===== src/rtl/axi_tile_skew_loader.sv =====
// AXI4 read master that fetches a rows x cols tile (one INCR burst per row) and
// places it into a tile buffer in plain, transposed and/or bubble-free skewed layout.
module axi_tile_skew_loader #(
  parameter int DATA_W   = 32,
  parameter int ADDR_W   = 32,
  parameter int MAX_ROWS = 32,
  parameter int MAX_COLS = 32,
  parameter int BUF_AW   = 12
) (
  input  logic              clk,
  input  logic              rstn,
  input  logic              start,
  input  logic [ADDR_W-1:0] cfg_base,
  input  logic [ADDR_W-1:0] cfg_stride,
  input  logic [8:0]        cfg_rows,
  input  logic [8:0]        cfg_cols,
  input  logic              cfg_skew,
  input  logic              cfg_transpose,
  output logic              busy,
  output logic              done,
  output logic              err,
  output logic [ADDR_W-1:0] axi_araddr,
  output logic [7:0]        axi_arlen,
  output logic [2:0]        axi_arsize,
  output logic [1:0]        axi_arburst,
  output logic              axi_arvalid,
  input  logic              axi_arready,
  input  logic [DATA_W-1:0] axi_rdata,
  input  logic [1:0]        axi_rresp,
  input  logic              axi_rlast,
  input  logic              axi_rvalid,
  output logic              axi_rready,
  output logic              buf_we,
  output logic [BUF_AW-1:0] buf_addr,
  output logic [DATA_W-1:0] buf_wdata
);

  localparam logic [2:0] ST_IDLE   = 3'd0;
  localparam logic [2:0] ST_CLEAR  = 3'd1;
  localparam logic [2:0] ST_ADDR   = 3'd2;
  localparam logic [2:0] ST_DATA   = 3'd3;
  localparam logic [2:0] ST_FINISH = 3'd4;

  localparam logic [2:0] AR_SIZE = 3'($clog2(DATA_W / 8));
  localparam logic [8:0] MAX_R   = 9'(MAX_ROWS);
  localparam logic [8:0] MAX_C   = 9'(MAX_COLS);

  logic [2:0]        state;
  logic [8:0]        rows, cols, row, beat;
  logic [ADDR_W-1:0] stride;
  logic              skew, transpose, drain;

  logic [8:0]        rows_in, cols_in;
  logic              cfg_bad;
  logic [BUF_AW-1:0] span, clear_last, place_addr;
  logic              last_col, last_row, r_beat;

  // Buffer address of element (r,c); arithmetic wraps at 2^BUF_AW by construction.
  function automatic logic [BUF_AW-1:0] place(input logic [8:0] r, input logic [8:0] c,
                                              input logic [8:0] nr, input logic [8:0] nc,
                                              input logic [BUF_AW-1:0] p,
                                              input logic sk, input logic tr);
    logic [BUF_AW-1:0] major, minor, pitch;
    major = tr ? BUF_AW'(c) : BUF_AW'(r);
    minor = tr ? BUF_AW'(r) : BUF_AW'(c);
    pitch = sk ? p : (tr ? BUF_AW'(nr) : BUF_AW'(nc));
    return major * pitch + minor + (sk ? major : '0);
  endfunction

  always_comb begin
    rows_in = cfg_rows;
    cols_in = cfg_cols;
    cfg_bad = 1'b0;
    if (cfg_rows == 9'd0) begin
      rows_in = 9'd1;
      cfg_bad = 1'b1;
    end else if (cfg_rows > MAX_R) begin
      rows_in = MAX_R;
      cfg_bad = 1'b1;
    end
    if (cfg_cols == 9'd0) begin
      cols_in = 9'd1;
      cfg_bad = 1'b1;
    end else if (cfg_cols > MAX_C) begin
      cols_in = MAX_C;
      cfg_bad = 1'b1;
    end
  end

  assign span       = BUF_AW'(rows) + BUF_AW'(cols) - 1'b1;
  assign clear_last = (transpose ? BUF_AW'(cols) : BUF_AW'(rows)) * span - 1'b1;
  assign place_addr = place(row, beat, rows, cols, span, skew, transpose);
  assign last_col   = (beat == cols - 9'd1);
  assign last_row   = (row == rows - 9'd1);
  assign r_beat     = axi_rvalid & axi_rready;

  assign axi_arsize  = axi_arvalid ? AR_SIZE : 3'd0;
  assign axi_arburst = axi_arvalid ? 2'b01 : 2'b00;

  always_ff @(posedge clk or negedge rstn) begin
    if (!rstn) begin
      state       <= ST_IDLE;
      busy        <= 1'b0;
      done        <= 1'b0;
      err         <= 1'b0;
      axi_araddr  <= '0;
      axi_arlen   <= '0;
      axi_arvalid <= 1'b0;
      axi_rready  <= 1'b0;
      buf_we      <= 1'b0;
      buf_addr    <= '0;
      buf_wdata   <= '0;
      rows        <= '0;
      cols        <= '0;
      row         <= '0;
      beat        <= '0;
      stride      <= '0;
      skew        <= 1'b0;
      transpose   <= 1'b0;
      drain       <= 1'b0;
    end else begin
      done   <= 1'b0;
      buf_we <= 1'b0;
      case (state)
        ST_IDLE: if (start) begin
          rows       <= rows_in;
          cols       <= cols_in;
          stride     <= cfg_stride;
          skew       <= cfg_skew;
          transpose  <= cfg_transpose;
          err        <= cfg_bad;
          busy       <= 1'b1;
          axi_araddr <= cfg_base;
          axi_arlen  <= 8'(cols_in - 9'd1);
          row        <= '0;
          beat       <= '0;
          drain      <= 1'b0;
          buf_addr   <= '0;
          buf_wdata  <= '0;
          if (cfg_skew) begin
            buf_we <= 1'b1;
            state  <= ST_CLEAR;
          end else begin
            axi_arvalid <= 1'b1;
            state       <= ST_ADDR;
          end
        end
        // Zero-fill so every bubble slot of the skewed layout reads 0.
        ST_CLEAR: if (buf_addr == clear_last) begin
          axi_arvalid <= 1'b1;
          state       <= ST_ADDR;
        end else begin
          buf_we   <= 1'b1;
          buf_addr <= buf_addr + 1'b1;
        end
        ST_ADDR: if (axi_arready) begin
          axi_arvalid <= 1'b0;
          axi_rready  <= 1'b1;
          state       <= ST_DATA;
        end
        ST_DATA: if (r_beat) begin
          if (axi_rresp != 2'b00) err <= 1'b1;
          // Past the cols-th beat the row is complete; drain until the slave sends rlast.
          if (!drain) begin
            buf_we    <= 1'b1;
            buf_addr  <= place_addr;
            buf_wdata <= axi_rdata;
            beat      <= beat + 9'd1;
            if (axi_rlast != last_col) err <= 1'b1;
            if (last_col && !axi_rlast) drain <= 1'b1;
          end
          if (axi_rlast) begin
            beat       <= '0;
            drain      <= 1'b0;
            axi_rready <= 1'b0;
            if (last_row) begin
              state <= ST_FINISH;
            end else begin
              row         <= row + 9'd1;
              axi_araddr  <= axi_araddr + stride;
              axi_arvalid <= 1'b1;
              state       <= ST_ADDR;
            end
          end
        end
        ST_FINISH: begin
          done  <= 1'b1;
          busy  <= 1'b0;
          state <= ST_IDLE;
        end
        default: state <= ST_IDLE;
      endcase
    end
  end

endmodule


===== config.mk =====
export PLATFORM = asap7
export DESIGN_NAME = axi_tile_skew_loader
export DESIGN_NICKNAME = d
export VERILOG_FILES = /design/src/rtl/axi_tile_skew_loader.sv
export SDC_FILE = /design/constraint.sdc
export NUM_CORES = 1
export LEC_CHECK = 0
export ABC_CLOCK_PERIOD_IN_PS = 1360
export BUFFER_PORTS_ARGS = -buffer_cell BUFx2_ASAP7_75t_R
export CAP_MARGIN = 40
export CORE_ASPECT_RATIO = 0.8
export CORE_UTILIZATION = 45
export CORNER = BC
export CTS_CLUSTER_DIAMETER = 5
export DETAILED_ROUTE_END_ITERATION = 8
export PLACE_DENSITY = 0.66
export SYNTH_ARGS = -nofsm -noshare
export SYNTH_HDL_FRONTEND = slang
export SYNTH_SLANG_ARGS = --single-unit

===== constraint.sdc =====
# times in ps, capacitances in fF
create_clock -name clk -period 1360 [get_ports clk]
set_input_delay 136 -clock clk [delete_from_list [all_inputs] [get_ports clk]]
set_output_delay 136 -clock clk [all_outputs]
set_load 0.5 [all_outputs]

==> impl_summary.md, run 1 <==
Setup path
The worst setup path is launched from a flop. For flop-to-flop paths, the worst setup slack is 488 ps. The kind of cell adding the most delay to the critical path is adder cells. At the worst endpoint, the arrival time is 914 ps.

The endpoint identified for the worst register-to-register timing path is buf_addr[11]. The worst setup path category is flop to flop. The number of cells traversed by the worst register-to-register path is 27. The largest driver fanout on the critical path is 14.

The required time of the critical path is 1402 ps. The cell with the most instances on the worst path is FAx1_ASAP7_75t_R. The critical path runs through a total of 27 cells. The largest single stage delay on the critical path is 80 ps. The kind of capture point of the worst setup path is a flop.

The startpoint identified for the worst register-to-register timing path is rows[0]. The worst-path cell with the longest stage delay is DFFASRHQNx1_ASAP7_75t_R. The combined buffer and inverter count along the critical path is 3.

Timing
In the finished design, the share of the clock period the worst path needs comes to 64.1%. The final hold violation count is 0. The setup TNS is 0 ps. The worst slew margin relative to its limit is 15.0%.

The setup violation total in the final timing report is 0. Hold is met by 39.4 ps. Setup repair after global routing left no endpoint under its margin.

The clock period could shrink to 872 ps. The count of final max-slew check failures is 0. The maximum clock skew at final layout is 16.7 ps. The highest achievable clock rate is 1150 MHz. The actual transition at the worst max-transition pin is 272 ps. The worst setup slack after layout is 488 ps.

Power
In this run, the combinational gates consume 75.6% of the power. Internal power comes to 1.20 mW. In this run switching power makes up 42.5% of total power. Power spread over the standard cell area amounts to 8620 nW/um2.

Of the total power, the clock network draws 10.4%. VDD sags by at most 4.60 mV. The reported net switching power is 0.887 mW. The portion of total power attributed to sequential cells is 14.0%.

The reported leakage power is 152 nW.

Layout
After filler insertion, the fill cell instance count of the layout stands at 2522. The area growth from synthesis to layout is 13.2%. The post-layout net count is 2199. 0 antenna diodes ended up in the layout. Cells with a size suffix above 1 make up 35.6% of the layout.

Route
The post-detailed-route wirelength per cell is 2.41 um. The detail route stage leaves a number of antenna-violating nets equal to 0. In the routed design, unresolved DRC markers number 0. The number of iterations in the first detailed-routing pass is 4. Using the TritonRoute via totals, the vias-per-cell ratio works out to 7.58. Wires add up to 5150 um. In this run, the number of DRC markers left after iteration 0 of detailed routing was 423. The routed layout has 16.2k vias.

Min path
Along the worst hold path, the cell count comes to 1. The type of the most critical hold path is flop to flop. The worst hold path begins at axi_rready. The end point of the worst hold path is axi_rready.

Logic synthesis
Ranked by total cell area, the synthesized netlist is headed by DFFASRHQNx1_ASAP7_75t_R (27%), FAx1_ASAP7_75t_R (8.9%), XNOR2x2_ASAP7_75t_R (8.3%), AO21x1_ASAP7_75t_R (5.5%), INVx1_ASAP7_75t_R (5.3%). The main flop type after synthesis is DFFASRHQNx1_ASAP7_75t_R. The post-synthesis instance area is 214 um2. The share of Yosys cell area claimed by the top area cell type is 27.5%.

The count of cell types in the netlist is 42. The number of synthesized register bits is 155. By instance count, the leading cell after synthesis is INVx1_ASAP7_75t_R. By count the netlist is led by INVx1_ASAP7_75t_R (261), DFFASRHQNx1_ASAP7_75t_R (155), AO21x1_ASAP7_75t_R (135), XNOR2x2_ASAP7_75t_R (111), NOR2x1_ASAP7_75t_R (107).

For this run, the number of Yosys warnings is 1. After synthesis, the mean cell area works out to 0.127 um2. The cell count after synthesis came out at 1678.

Of all flip-flops after synthesis, the portion carrying an async set or reset was 100%. The share of the yosys chip area belonging to registers is 27.5%. Summed over all instances, the cell type with the most area after synthesis is DFFASRHQNx1_ASAP7_75t_R.

GRT
The number of global-route vias before repair is 14.6k. The first global-routing pass estimated 7970 um of wire. The maximum number of pins on one net before global-route repair is 97. Across every metal layer, demand over resource in global routing totals 11.0%. The total overflow left after global routing is 0.

Clock tree
The clock passes through at most 2 buffers. The quantity of hold-fixing buffers added after cts is 0. The depth of the CTS H-tree is 4.

The TritonCTS clock tree is done. Counting every sink on the clock net gives 155. Once the clock tree was built, the resizer swapped 0 gates to a different size.

The CTS clock-pin slew for the worst setup and hold paths is 11 ps. The root buffer cell chosen for the clock tree is BUFx8_ASAP7_75t_R. For the worst-skew pair, the clock arrives at the later sink with an insertion delay of 70 ps. The number of post-CTS setup repair buffers is 0.

Counting the buffers created by CTS gives 17.

Placed design
Timing analysis after detailed placement gives a worst setup slack of 505 ps. After legalization and detailed placement, the total HPWL measured 4070 um. The weighted congestion at the end of routability-driven global placement is 0.594. The number of I/O port buffers is 212.

Die
The initial utilization of the core area, before any placement, comes to 45.9%. The die is 26.4 um wide. The placement row count is 71. The floorplan die height is 21.5 um. The area enclosed by the die boundary is 567 um2. The total core area is 466 um2. For this design the top-level I/O count stands at 219.

Job
Across the run, the number of max-cap violations was 0.

Run status
The flow ran to the end, and the final reports show no timing, DRC or antenna violations.
==> layer usage <==
metal | track usage [%] | vias up | routed length (um)
M1 | - | 5733 | -
M2 | 28.4 | 9136 | 2060
M3 | 20.5 | 1184 | 2350
M4 | 3.08 | 142 | 626
M5 | 2.00 | 2 | 112
M6 | 0 | 2 | 0
M7 | 0 | - | 1
==> power groups by stage <==
stage	sequential, mW	clock [mW]	combinational, mW
6_report	0.291	0.218	1.58
5_1_grt	0.296	0.225	1.64
4_1_cts	0.291	0.219	1.58
3_5_place_dp	0.294	0	1.58
3_3_place_gp	0.293	0	1.55
2_1_floorplan	0.267	0	1.39
==> worst reg2reg max path, stage delays in order (launching register included) <==
cell	delay, ps
DFFASRHQNx1_ASAP7_75t_R	80
NAND2x1_ASAP7_75t_R	38
OA21x2_ASAP7_75t_R	24
FAx1_ASAP7_75t_R	72
INVx1_ASAP7_75t_R	38
AOI21x1_ASAP7_75t_R	43
NOR2x1_ASAP7_75t_R	26
FAx1_ASAP7_75t_R	50
INVx1_ASAP7_75t_R	12
AND2x2_ASAP7_75t_R	18
FAx1_ASAP7_75t_R	46
XOR2x2_ASAP7_75t_R	33
FAx1_ASAP7_75t_R	36
INVx1_ASAP7_75t_R	14
FAx1_ASAP7_75t_R	23
FAx1_ASAP7_75t_R	24
FAx1_ASAP7_75t_R	28
FAx1_ASAP7_75t_R	31
MAJx2_ASAP7_75t_R	31
MAJx2_ASAP7_75t_R	22
MAJx2_ASAP7_75t_R	21
MAJx2_ASAP7_75t_R	20
XNOR2x2_ASAP7_75t_R	21
XNOR2x2_ASAP7_75t_R	21
XNOR2x2_ASAP7_75t_R	25
XNOR2x2_ASAP7_75t_R	21
AO21x1_ASAP7_75t_R	13
AO21x1_ASAP7_75t_R	13
==> final cells by class <==
class | count | area [um2] | area share (%)
Tap cell | 142 | 4.14 | 1.71
Clock inverter | 10 | 0.948 | 0.391
Tie cell | 170 | 7.44 | 3.07
Sequential cell | 155 | 58.8 | 24.3
Inverter | 261 | 11.4 | 4.71
Timing Repair Buffer | 226 | 18.0 | 7.45
Clock buffer | 21 | 6.12 | 2.53
Multi-Input combinational cell | 1151 | 135 | 55.9
==> logic make-up (layout without fill, tap and decap cells) <==
logic type,after synthesis,in the layout,share of synthesized area (%)
and+or+nand+nor,445,445,18.5
AOI/OAI and AO/OA,391,391,19.9
buffers and inverters,370,518,9.22
xor gates and xnor gates,172,172,12.9
DFF,155,155,27.5
adders and majority gates,143,143,11.9
other,2,170,0.0409
==> stage by stage <==
stage	cell area, um2	power, mW	instances	utilization (%)
floorplan	221	1.66	1846	-
global placement	233	1.85	2096	50.0
detailed placement	235	1.87	2104	50.4
CTS	242	2.09	2135	52.0
global route	242	2.17	2136	52.0
finish	242	2.09	2136	52.0
==> state kept, by name, indices dropped and copies added (netlist names), 6 cells and up <==
signal and cells:
cols 6, axi_araddr 32, row 9, buf_wdata 32
beat 9, stride 32, buf_addr 12, rows 6
==> worst max-delay path by stage <==
stage	startpoint	to	slack (ps)
final	rows[0]	buf_addr[11]	488
after global placement	cols[0]	buf_addr[2]	472
after floorplan	rows[0]	buf_addr[11]	571
after CTS	cols[0]	buf_addr[11]	502
after detailed placement	cols[0]	buf_addr[11]	505
after global routing	rows[0]	buf_addr[11]	464
==> placed cells by master (no fill, tap or decap), types with 35 or more instances in the layout <==
cell type and count:
XOR2x2_ASAP7_75t_R 60, OR3x1_ASAP7_75t_R 48, AND3x1_ASAP7_75t_R 65, AND2x2_ASAP7_75t_R 90, INVx1_ASAP7_75t_R 261, NAND2x1_ASAP7_75t_R 67, MAJx2_ASAP7_75t_R 50, AO32x1_ASAP7_75t_R 44
DFFASRHQNx1_ASAP7_75t_R 155, OAI21x1_ASAP7_75t_R 35, BUFx2_ASAP7_75t_R 211, OA21x2_ASAP7_75t_R 57, NOR2x1_ASAP7_75t_R 107, TIEHIx1_ASAP7_75t_R 158, AO21x1_ASAP7_75t_R 135, OR2x2_ASAP7_75t_R 37
FAx1_ASAP7_75t_R 93, XNOR2x2_ASAP7_75t_R 111
Power figures use the tool's default switching activity.
==> inputs of run 2 (changes only) <==
--- a/config.mk
+++ b/config.mk
@@ -5,7 +5,7 @@
 export SDC_FILE = /design/constraint.sdc
 export NUM_CORES = 1
 export LEC_CHECK = 0
-export ABC_CLOCK_PERIOD_IN_PS = 1360
+export ABC_CLOCK_PERIOD_IN_PS = 890
 export BUFFER_PORTS_ARGS = -buffer_cell BUFx2_ASAP7_75t_R
 export CAP_MARGIN = 40
 export CORE_ASPECT_RATIO = 0.8
==> constraint.sdc (replaced) <==
# times in ps, capacitances in fF
create_clock -name clk -period 890 [get_ports clk]
set_input_delay 89 -clock clk [delete_from_list [all_inputs] [get_ports clk]]
set_output_delay 89 -clock clk [all_outputs]
set_load 0.5 [all_outputs]
==> impl_summary.md, run 2 (synthesis gave the netlist of run 1 again) <==
GRT
The first-pass GRT wire length is 7840 um (-1.6%). The overall routing resource usage is 10.8% (-0.16 points). The M2 demand-to-capacity share in global routing is 28.4% (-0.039 points). After global routing, the most crowded layer is M2.

The M4 layer usage reported by global route is 2.87% (-0.21 points). The global routing M3 resource utilization is 20.0% (-0.48 points). The remaining global-route overflow is 0 (unchanged). The maximum number of pins on one net before global-route repair is 59 (-39%). The number of global-route vias before repair is 14.2k (-2.6%).

Clock tree
The clock insertion delay at the later pin of the skew report came to 63 ps (-6 ps). The number of post-CTS setup repair buffers is 0 (unchanged). The depth of the CTS H-tree came to 4 (unchanged). In this run the clock root is driven by a BUFx8_ASAP7_75t_R. TritonCTS built the clock tree. The number of gates resized after CTS came to 0 (unchanged).

The quantity of hold-fixing buffers added after cts was 0 (unchanged). The total CTS buffers is 17 (unchanged). The deepest clock path buffer count was 2 (unchanged).

The CTS clock-pin slew for the worst setup and hold paths is 10 ps (about the same). The clock sink total is 155 (unchanged).

Timing
The post-route clock period utilization is 93.7% (+30 points). The worst slew margin relative to its limit is 50.5% (+36 points). The clock period minus final worst setup slack is 834 ps (-38.3 ps). The maximum clock skew at final layout is 7.78 ps (-8.97 ps). The setup TNS is 0 ps (unchanged). The count of final max-slew check failures is 0 (unchanged). The actual transition at the worst max-transition pin is 158 ps (-114 ps). The final hold violation count is 0 (unchanged). Setup repair after global routing left no endpoint under its margin.

The setup violation total in the final timing report is 0 (unchanged). The highest achievable clock rate is 1200 MHz (+4.6%).

Die
The I/O pin count is 219 (unchanged). The die outline width is 26.4 um (unchanged). The area enclosed by the die boundary came to 567 um2 (unchanged). The effective utilization at floorplan is 45.9% (unchanged). The floorplan die height is 21.5 um (unchanged).

The total core area is 466 um2 (unchanged). The placement row count came to 71 (unchanged).

Power
The reported leakage power is 153 nW (+0.54%). The power density over cell area is 12800 nW/um2 (+49%). The worst IR drop on VDD is 10.7 mV (+130%).

Run status
The flow ran to the end, and the final reports show no timing, DRC or antenna violations.

Route
The count of antenna-violating nets left after detailed routing was 0 (unchanged). The violation count after the first detailed-routing iteration is 460 (+8.7%). The post-detailed-route wirelength per cell is 2.37 um (-1.7%).

The detailed-route DRC error count is 0 (unchanged). The via-per-instance ratio was 7.51 (-0.92%). The routed wire length is 5080 um (-1.4%). The number of iterations in the first detailed-routing pass came to 4 (unchanged). The overall via count from detail_route was 16.1k (-0.59%).

Placed design
The HPWL after detailed placement was 4050 um (-0.40%). The number of I/O port buffers is 212 (unchanged). The weighted congestion at the end of routability-driven global placement is 0.584 (-1.7%).

Layout
The number of diodes is 0 (unchanged). The fill cell total of the finished layout came to 2457 (-2.6%). In the final layout, the registers with the most flip-flops are axi_araddr (32), buf_wdata (32), stride (32).

The area growth from synthesis to layout is 13.6%. The core occupancy in the finished layout is 52.2% (+0.16 points). In the layout the commonest cells are INVx1_ASAP7_75t_R (261), BUFx2_ASAP7_75t_R (215), TIEHIx1_ASAP7_75t_R (158).

The post-layout net count is 2206 (+0.32%). The fraction of final layout cells with drive strength greater than 1 is 35.8% (+0.23 points). The most common cell after layout, fill and taps aside is INVx1_ASAP7_75t_R.

Setup path
The worst-path cell with the longest stage delay is FAx1_ASAP7_75t_R. The most numerous cell type found on the critical path is FAx1_ASAP7_75t_R. The largest driver fanout on the critical path is 12 (-2).

The delay of the slowest cell on the worst path is 71 ps (-9 ps). The kind of capture point of the worst setup path is a flop. The worst setup path is of the flop to flop kind.

The data arrival time at the worst-slack endpoint is 879 ps (-35 ps). The startpoint type of the worst setup path is a flop. The required time of the critical path came to 935 ps (-467 ps).

Job
The number of max-cap violations is 0 (unchanged).

Min path
The type of the most critical hold path is input pin to asynchronous set/reset pin.
run 2: changes by cell type in the layout (fill, tap and decap cells not counted), sizes merged:
cell,change
BUF,+10
INV,-4
CKINVDC,+1
run 2: cell type report:
class	instances	area (um2)	share of cell area (%)
Sequential cell	155	58.8	24.2
Tie cell	170	7.44	3.06
Timing Repair Buffer	233	18.7	7.71
Multi-Input combinational cell	1151	135	55.7
Inverter	261	11.4	4.70
Clock inverter	7	0.875	0.360
Tap cell	142	4.14	1.70
Clock buffer	24	6.24	2.57
run 2: routing by layer:
metal | wire, um | part of all wire, % | vias to the layer above
M6 | 9 | 0.18 | 0
M7 | 0 | 0 | -
M3 | 2330 | 46 | 1088
M1 | - | - | 5746
M4 | 544 | 11 | 132
M2 | 2090 | 41 | 9133
M5 | 107 | 2.1 | 4
run 2: worst max-delay path: cells and delay by family (launching register included):
kind	cells	cell delay, ps
adder cells (fa/ha/maj)	12	401
XOR/XNOR	5	121
AO/OA/AOI/OAI	4	88
AND/OR/NAND/NOR	3	72
flip-flops	1	67
buffers and inverters	3	61
run 2: per-stage QoR:
| step | hold WS (ps) | power (mW) | instances | setup WS (ps) | instance area (um2) |
|---|---|---|---|---|---|
| CTS | 25.8 | 3.11 | 2142 | 58.5 | 243 |
| finish | 29.8 | 3.11 | 2143 | 56.4 | 243 |
| floorplan | 36.9 | 2.53 | 1846 | 101 | 221 |
| global route | 28.0 | 3.23 | 2143 | 25.2 | 243 |
| detailed placement | 38.7 | 2.78 | 2111 | 65.4 | 236 |
| global placement | 38.4 | 2.76 | 2105 | 65.2 | 234 |
run 2: worst paths after layout:
kind	start	end	slack (ps)	cells after the start
min in group clk	cfg_stride[20]	stride[20]	38	2
max	cols[1]	buf_addr[11]	56	27
min reg2reg	axi_rready	axi_rready	39	1
max reg2reg	cols[1]	buf_addr[11]	56	27
max in group asynchronous	rstn	state[0]	693	5
min	rstn	stride[14]	30	1
run 2: power breakdown:
part           internal [mW]  switching, mW  total [mW]
sequential             0.342          0.103       0.446
combinational           1.28           1.06        2.34
clock                  0.203          0.121       0.324
